`src/rtl/uart_tx_arbiter.sv`:
```
// uart_tx_arbiter
// Shares one byte-wide UART transmitter between NREQ requesters.
// Arbitration is round-robin and happens once per packet. The current owner
// keeps the transmitter until it sends a byte flagged last, or until a forced
// release. A forced release is caused by an idle owner in LOAD, or by a
// transmitter that never raises busy. Every output is driven from a register.

module uart_tx_arbiter #(
  parameter int NREQ    = 2,     // number of requesters, 2..4
  parameter int DATA_W  = 8,     // byte width
  parameter int TIMEOUT = 1023,  // idle LOAD cycles tolerated before forced release
  parameter int CNT_W   = 10     // timeout counter width, must be able to hold TIMEOUT
) (
  input  logic                     clk_clk,
  input  logic                     reset_reset_n,
  input  logic [NREQ-1:0]          req_valid,
  input  logic [NREQ*DATA_W-1:0]   req_data,
  input  logic [NREQ-1:0]          req_last,
  output logic [NREQ-1:0]          req_ready,
  output logic [NREQ-1:0]          grant,
  output logic [DATA_W-1:0]        tx_data,
  output logic                     tx_start,
  input  logic                     tx_busy,
  input  logic                     clr_err,
  output logic                     timeout_err,
  output logic [3:0]               status
);

  typedef enum logic [1:0] {
    ST_IDLE = 2'd0,
    ST_LOAD = 2'd1,
    ST_SEND = 2'd2,
    ST_WAIT = 2'd3
  } state_e;

  // Owner and pointer indices are always 2 bits wide, which covers up to 4 requesters.
  // The same 2 bits are reported on status[3:2].
  localparam logic [1:0]       PTR_RST   = 2'(NREQ - 1);
  localparam logic [CNT_W-1:0] TIMEOUT_C = CNT_W'(TIMEOUT);
  localparam logic [1:0]       SEND_MAX  = 2'd3;  // last SEND cycle in which busy may rise

  state_e              state_q;
  logic [NREQ-1:0]     grant_q;
  logic [NREQ-1:0]     req_ready_q;
  logic [1:0]          owner_q;
  logic [1:0]          ptr_q;
  logic [DATA_W-1:0]   tx_data_q;
  logic                tx_start_q;
  logic                last_q;
  logic [CNT_W-1:0]    cnt_q;
  logic [1:0]          send_cnt_q;
  logic                timeout_err_q;
  logic                sticky_q;
  logic                lock_q;

  // Request inputs are padded out to four entries.
  // This lets a 2-bit owner index select an entry safely for any NREQ.
  logic [3:0]          valid_pad;
  logic [3:0]          last_pad;
  logic [DATA_W-1:0]   data_arr [4];

  generate
    for (genvar gi = 0; gi < 4; gi++) begin : g_pad
      if (gi < NREQ) begin : g_used
        assign valid_pad[gi] = req_valid[gi];
        assign last_pad[gi]  = req_last[gi];
        assign data_arr[gi]  = req_data[gi*DATA_W +: DATA_W];
      end else begin : g_unused
        assign valid_pad[gi] = 1'b0;
        assign last_pad[gi]  = 1'b0;
        assign data_arr[gi]  = '0;
      end
    end
  endgenerate

  logic                owner_valid;
  logic                owner_last;
  logic [DATA_W-1:0]   owner_data;

  assign owner_valid = valid_pad[owner_q];
  assign owner_last  = last_pad[owner_q];
  assign owner_data  = data_arr[owner_q];

  logic                win_found;
  logic [1:0]          win_idx;
  logic [2:0]          cand;

  // Round-robin search: take the first valid requester after the pointer, wrapping round.
  always_comb begin
    win_found = 1'b0;
    win_idx   = '0;
    cand      = '0;
    for (int k = 1; k <= NREQ; k++) begin
      cand = {1'b0, ptr_q} + 3'(k);
      if (cand >= 3'(NREQ)) begin
        cand = cand - 3'(NREQ);
      end
      if (!win_found && valid_pad[cand[1:0]]) begin
        win_found = 1'b1;
        win_idx   = cand[1:0];
      end
    end
  end

  // Packet-lock FSM. All outputs are updated here, so every output is registered.
  always_ff @(posedge clk_clk or negedge reset_reset_n) begin
    if (!reset_reset_n) begin
      state_q       <= ST_IDLE;
      grant_q       <= '0;
      req_ready_q   <= '0;
      owner_q       <= '0;
      ptr_q         <= PTR_RST;
      tx_data_q     <= '0;
      tx_start_q    <= 1'b0;
      last_q        <= 1'b0;
      cnt_q         <= '0;
      send_cnt_q    <= '0;
      timeout_err_q <= 1'b0;
      sticky_q      <= 1'b0;
      lock_q        <= 1'b0;
    end else begin
      tx_start_q    <= 1'b0;
      timeout_err_q <= 1'b0;
      // A forced release later in this block sets sticky_q again.
      // That later assignment wins, so a set in the same cycle as a clear takes priority.
      if (clr_err) begin
        sticky_q <= 1'b0;
      end

      case (state_q)
        ST_IDLE: begin
          if (win_found) begin
            grant_q     <= NREQ'(1) << win_idx;
            req_ready_q <= NREQ'(1) << win_idx;
            owner_q     <= win_idx;
            cnt_q       <= '0;
            lock_q      <= 1'b1;
            state_q     <= ST_LOAD;
          end
        end

        ST_LOAD: begin
          if (owner_valid) begin
            tx_data_q   <= owner_data;
            last_q      <= owner_last;
            cnt_q       <= '0;
            send_cnt_q  <= '0;
            tx_start_q  <= 1'b1;
            req_ready_q <= '0;
            state_q     <= ST_SEND;
          end else if (cnt_q == TIMEOUT_C) begin
            // The owner went quiet mid-packet: force a release and flag it.
            timeout_err_q <= 1'b1;
            sticky_q      <= 1'b1;
            grant_q       <= '0;
            req_ready_q   <= '0;
            ptr_q         <= owner_q;
            owner_q       <= '0;
            lock_q        <= 1'b0;
            state_q       <= ST_IDLE;
          end else if (cnt_q != '1) begin
            cnt_q <= cnt_q + 1'b1;
          end
        end

        ST_SEND: begin
          if (tx_busy) begin
            state_q <= ST_WAIT;
          end else if (send_cnt_q == SEND_MAX) begin
            // The transmitter never acknowledged the start pulse: treat it as a failed handshake.
            timeout_err_q <= 1'b1;
            sticky_q      <= 1'b1;
            grant_q       <= '0;
            req_ready_q   <= '0;
            ptr_q         <= owner_q;
            owner_q       <= '0;
            lock_q        <= 1'b0;
            state_q       <= ST_IDLE;
          end else begin
            send_cnt_q <= send_cnt_q + 1'b1;
          end
        end

        ST_WAIT: begin
          if (!tx_busy) begin
            if (last_q) begin
              grant_q <= '0;
              ptr_q   <= owner_q;
              owner_q <= '0;
              lock_q  <= 1'b0;
              state_q <= ST_IDLE;
            end else begin
              req_ready_q <= grant_q;
              cnt_q       <= '0;
              state_q     <= ST_LOAD;
            end
          end
        end

        default: begin
          state_q <= ST_IDLE;
        end
      endcase
    end
  end

  assign grant       = grant_q;
  assign req_ready   = req_ready_q;
  assign tx_data     = tx_data_q;
  assign tx_start    = tx_start_q;
  assign timeout_err = timeout_err_q;
  assign status      = {owner_q, sticky_q, lock_q};

endmodule

```
`config.mk`:
```
export PLATFORM = asap7
export DESIGN_NAME = uart_tx_arbiter
export DESIGN_NICKNAME = d
export VERILOG_FILES = /design/src/rtl/uart_tx_arbiter.sv
export SDC_FILE = /design/constraint.sdc
export NUM_CORES = 1
export LEC_CHECK = 0
export ABC_AREA = 1
export BUFFER_PORTS_ARGS = -buffer_cell BUFx2_ASAP7_75t_R
export CAP_MARGIN = 40
export CORE_ASPECT_RATIO = 1.75
export CORE_MARGIN = 2
export CORE_UTILIZATION = 61
export CORNER = BC
export DETAILED_ROUTE_END_ITERATION = 16
export HOLD_SLACK_MARGIN = 6.0
export PLACE_DENSITY = 0.95
export SYNTH_ARGS = -nofsm -noshare
export SYNTH_HDL_FRONTEND = slang
export SYNTH_SLANG_ARGS = --single-unit
```
`constraint.sdc`:
```
# times in ps, capacitances in fF
create_clock -name clk_clk -period 350 [get_ports clk_clk]
set_input_delay 17.5 -clock clk_clk [delete_from_list [all_inputs] [get_ports clk_clk]]
set_output_delay 17.5 -clock clk_clk [all_outputs]
set_load 0.5 [all_outputs]
```
Word level (Yosys, flattened, before mapping)
Index checks and enable logic that the tools add are counted.
{ "word_totals": {"register_bits": 35, "word_cells": 136} }
{ "classes": {"add_sub_neg": 6, "order_cmp": 6, "n_eq_ne": 20, "shifts": 1, "mux": 76, "bitwise_logic": 1, "reduce_logical": 13} }
{ "ops": {"columns": ["op", "n"], "rows": [
  ["$mux 10", 6],
  ["$mux 2", 28],
  ["$pmux 2 s4", 4],
  ["$pmux 10 s3", 1],
  ["$mux 1", 25],
  ["$ne 2x2->1 const B", 10],
  ["$bmux 8 s2", 1],
  ["$mux 8", 2],
  ["$reduce_and 7->1", 2],
  ["$ne 3x3->1 const B", 4],
  ["$reduce_and 6->1", 2],
  ["$add 10x1->10 const B", 1],
  ["$eq 10x10->1 const B", 1],
  ["$ne 10x10->1 const B", 1],
  ["$lt 2x3->1 const B", 3],
  ["$bmux 1 s2", 4],
  ["$reduce_and 4->1", 2],
  ["$eq 2x2->1 const B", 3],
  ["$ge 3x2->1 const B", 2],
  ["$pmux 2 s3", 1],
  ["$reduce_bool 3->1", 2],
  ["$pmux 1 s2", 2],
  ["$pmux 1 s4", 1],
  ["$pmux 2 s2", 1],
  ["other kinds (13)", 14]
]} }

Depth between registers and ports, before layout
{ "logic_depth": {"ltp_word": 12, "ltp_mapped": 10, "ltp_nobuf": 9} }

Worst setup path before layout
No wires, ideal clock.
{ "synth_timing": {"path_kind": "register to register", "startpoint": "register state_q[1]", "endpoint": "register req_ready_q[0], in the netlist req_ready[0]", "setup_ps": 14.9, "t_arrival_ps": 169.3, "required_ps": 335.1, "slack_ps": 165.8, "path_stages_with_launch": 9, "path_buffers": 0, "synth_period_minus_slack_ps": 184.2, "path_cell_list": "DFFASRHQNx1 -> INVx2 -> NAND2x1 -> NOR2x1 -> NOR2x1 -> AND2x2 -> INVx2 -> OAI21x1 -> NAND2x2"} }
{ "synth_via": {"elab_chain_len": 3, "elab_cells_between_ends": 12} }
{ "synth_rtl": {"columns": ["item", "line", "text"], "rows": [
  ["from (decl)", "42", "state_e state_q;"],
  ["from (signal assigned)", "108", "state_q <= ST_IDLE;"],
  ["from (signal assigned)", "138", "state_q <= ST_LOAD;"],
  ["from (signal assigned)", "150", "state_q <= ST_SEND;"],
  ["$eq 2x1->1 (tied with other cells)", "130", "case (state_q)"],
  ["$ne 3x3->1 (no source line) or $ne 2x2->1 (tied branches)", null, null],
  ["$reduce_and 6->1 (no source line)", null, null],
  ["to (signal assigned)", "134", "req_ready_q <= NREQ'(1) << win_idx;"],
  ["to (signal assigned)", "193", "req_ready_q <= grant_q;"],
  ["to (decl)", "44", "logic [NREQ-1:0] req_ready_q;"]
]} }
Several ways; a longest one is shown, not always the timed one.
A chain may end at the register's enable or synchronous reset.

Worst setup path in the final report
{ "layout_timing": {"startpoint": "register owner_q[0]", "endpoint": "register grant_q[0], in the netlist grant[0]"} }
{ "layout_via": {"elab_chain_len": 4} }
{ "layout_rtl": {"columns": ["item", "line", "text"], "rows": [
  ["from (decl)", "45", "logic [1:0] owner_q;"],
  ["from (signal assigned)", "135", "owner_q <= win_idx;"],
  ["$bmux 1 s2", "80", "assign owner_valid = valid_pad[owner_q];"],
  ["$mux 1 (implied by the code)", "80", null],
  ["$ne 2x2->1 (no source line)", null, null],
  ["$reduce_and 7->1 (no source line)", null, null],
  ["to (signal assigned)", "133", "grant_q <= NREQ'(1) << win_idx;"],
  ["to (decl)", "43", "logic [NREQ-1:0] grant_q;"]
]} }
No other way between the ends. The select of a mux whose other input is x is not followed.

==> impl_metrics.yaml <==
run_status:
  outcome: "completed"
worst_setup_path:
  max_stage_delay_ps: 74
  crit_slowest_cell: "DFFASRHQNx1"
  crit_path_frequent_cell: "NAND2x1"
  rrSetupSlack_ps: 77
  path_cells: "INVx1, NAND2x1, AOI21x1, BUFx3, NOR3x1, NAND3x1, NAND2x1"
  arrival_ps: 310
  path_buf_inv: 2
  reg2reg_depth: 7
  startpoint_type: "flop"
  crit_type: "reg2reg"
  cp-end-kind: "flop"
  required_ps: 387
  crit_fanout: 20
  crit_cells: 7
  cp_top_family: "buffers and inverters"
detailed_routing:
  drc: 0
  drt_wl_total_um: 600
  post_drt_via_cell_ratio: 5.64
  dr.pass1.iters: 4
  wl_per_cell_um: 1.56
  drt_iter0_drc: 50
  postRouteAntennaNets: 0
  vias: 2173
cells_and_area:
  fill_cells: 220
  diodes: 0
  seqCellArea_um2: 12.1
  multi_input_area_um2: 16.0
  fin_nets: 340
  drive_above_1_share_pct: 32.5
  finalInstanceArea_um2: 38.2
  area_delta_synth_final_pct: 22.2
grt:
  grt_max_degree: 33
  gr-usage-m2_pct: 10.0
  gr-total-overflow: 0
  busiest_layer: "M3"
  grtUsagem4_pct: 3.20
  track_usage_pct: 6.07
  grt_pass1_wl_mm: 1.01
  grt_pass1_vias: 2225
  use_m3_pct: 14.1
synth:
  synth_cells: 236
  ys_ff_latch: 32
  avgSynthCellArea_um2: 0.132
  synth_warnings: 1
  ys_seq_area_share_pct: 38.8
  syn_area_um2: 31.3
  synth_cell_types: 27
timing:
  max_freq_ghz: 3.67
  clock-skew-final_ps: 3.64
  final-hold-violation-count: 0
  tightest_slew_ps: 109
  finalCritPeriodShare_pct: 77.9
  finalMaxSlewViolations: 0
  min_period_ps: 273
  tns_ps: 0
  slew_headroom_pct: 65.8
  rsz0062_at_grt: "no"
  setup_viol_count_final: 0
cts:
  insertion_delay_ps: 38
  cts_resized: 0
  cts_max_path_buffers: 2
  tritoncts: "built"
  path_clk_slew_ps: 24
  cts_made_buffers: 5
  root_buffer: "BUFx2"
  cts_hold_buf: 11
  cts_setup_buffers: 0
  h-tree-depth: 2
  cts.sinks: 32
power:
  power_density_nw_per_um2: 19600
  vdd_ir_drop_max_mv: 7.66
  p_total_mw: 0.748
  p_leak_nw: 18.0
die:
  dieArea_um2: 127
  core_area_um2: 49.1
  initial_core_util_pct: 63.7
  die_y_um: 13.5
  rows: 34
  die_width_um: 9.41
  ios: 42
placement:
  port_buffers: 40
  dpl_cell_area_um2: 36.6
  hpwl_um: 490
  routabilityCongestion: 0.538
flow_run:
  maxCapViolCount: 0
hold_path:
  hold_path_class: "in2reg"
  whs_path_depth: 4
## stage by stage
step	worst slack (ps)	hold WS (ps)	cells	util (%)
after floorplan	166	-8.29	267	-
after global placement	85.9	38.2	365	74.5
after detailed placement	81.7	38.5	365	74.5
after CTS	79.3	6.79	384	77.7
after global routing	66.9	7.43	385	77.8
final	77.3	9.03	385	77.8
## logic make-up after synthesis
| family | count (synthesis) | synth area share, % |
|---|---|---|
| simple gates | 86 | 29.3 |
| compound gates | 60 | 20.4 |
| buf+inv | 53 | 9.70 |
| flops | 32 | 38.8 |
| xor+xnor | 3 | 1.54 |
| other cells | 2 | 0.280 |
## path summary, 6_finish.rpt
check                                 to           from
min in group asynchronous     owner_q[0]  reset_reset_n
max reg2reg                     grant[0]     owner_q[0]
max in group asynchronous       ptr_q[0]  reset_reset_n
max                             grant[0]     owner_q[0]
min reg2reg                send_cnt_q[1]  send_cnt_q[1]
min                             sticky_q        clr_err
## per-layer routing
metal	wire length (um)	vias to the layer above
M1	-	856
M2	174	1163
M5	19	0
M6	0	0
M3	338	128
M7	0	-
M4	67	26
## cell usage in the layout, fill, tap and decap left out, types with 8 or more instances in the layout
| cell type | netlist | routed |
|---|---|---|
| BUFx2 | 7 | 58 |
| NAND3x1 | 8 | 8 |
| AND2x2 | 14 | 14 |
| NAND2x1 | 22 | 22 |
| INVx1 | 34 | 34 |
| NAND2x2 | 8 | 8 |
| AO21x1 | 21 | 21 |
| TIEHIx1 | 1 | 32 |
| OAI21x1 | 26 | 26 |
| AOI21x1 | 8 | 8 |
| NOR2x1 | 23 | 23 |
| DFFASRHQNx1 | 32 | 32 |
## final cells by class
class,instances,share of cell area (%)
multi-input cells,149,41.9
flip-flops and latches,32,31.8
repair buffers,53,10.2
inverters,42,5.23
well taps,68,5.19
tie cells,33,3.78
clock buffers,7,1.76
clock inverters,1,0.191
## registers in the layout, indices dropped and copies added, names as in the netlist
signal       count
cnt_q           10
state_q          2
lock_q           1
ptr_q            1
sticky_q         1
timeout_err      1
req_ready        2
tx_start         1
send_cnt_q       2
last_q           1
tx_data          8
owner_q          1
grant            1
## synthesized netlist by cell type
| cell | n | area [um^2] |
|---|---|---|
| NOR3x1 | 2 | 0.321 |
| OR2x2 | 1 | 0.0875 |
| AND3x1 | 1 | 0.0875 |
| OAI21x1 | 26 | 3.03 |
| AO32x1 | 1 | 0.117 |
| OR3x1 | 2 | 0.175 |
| NAND3x2 | 1 | 0.292 |
| BUFx6f | 3 | 0.437 |
| AO21x1 | 21 | 1.84 |
| NAND2x2 | 8 | 1.17 |
| TIEHIx1 | 1 | 0.0437 |
| NAND2x1 | 22 | 1.92 |
| DFFASRHQNx1 | 32 | 12.1 |
| OA21x2 | 3 | 0.306 |
| XOR2x2 | 3 | 0.481 |
| AOI21x1 | 8 | 0.933 |
| BUFx3 | 1 | 0.0875 |
| NAND3x1 | 8 | 1.28 |
| INVx2 | 5 | 0.292 |
| NOR2x2 | 4 | 0.583 |
| BUFx2 | 7 | 0.510 |
| TIELOx1 | 1 | 0.0437 |
| INVx1 | 34 | 1.49 |
| AND2x2 | 14 | 1.22 |
| INVx3 | 3 | 0.219 |
| AO221x1 | 1 | 0.146 |
| NOR2x1 | 23 | 2.01 |
## power breakdown
| part | total (mW) | switching [mW] | internal, mW |
|---|---|---|---|
| sequential | 0.229 | 0.0532 | 0.176 |
| clock | 0.0925 | 0.0489 | 0.0436 |
| combinational | 0.426 | 0.254 | 0.172 |
| total | 0.748 | 0.357 | 0.391 |
## worst reg2reg max path: cells and delay by family (launching register included)
| family | cells | stage delay (ps) |
|---|---|---|
| buf+inv | 2 | 89 |
| simple gates | 4 | 83 |
| flops | 1 | 74 |
| compound gates | 1 | 26 |
Note: power is estimated with default switching activity, not from simulation.
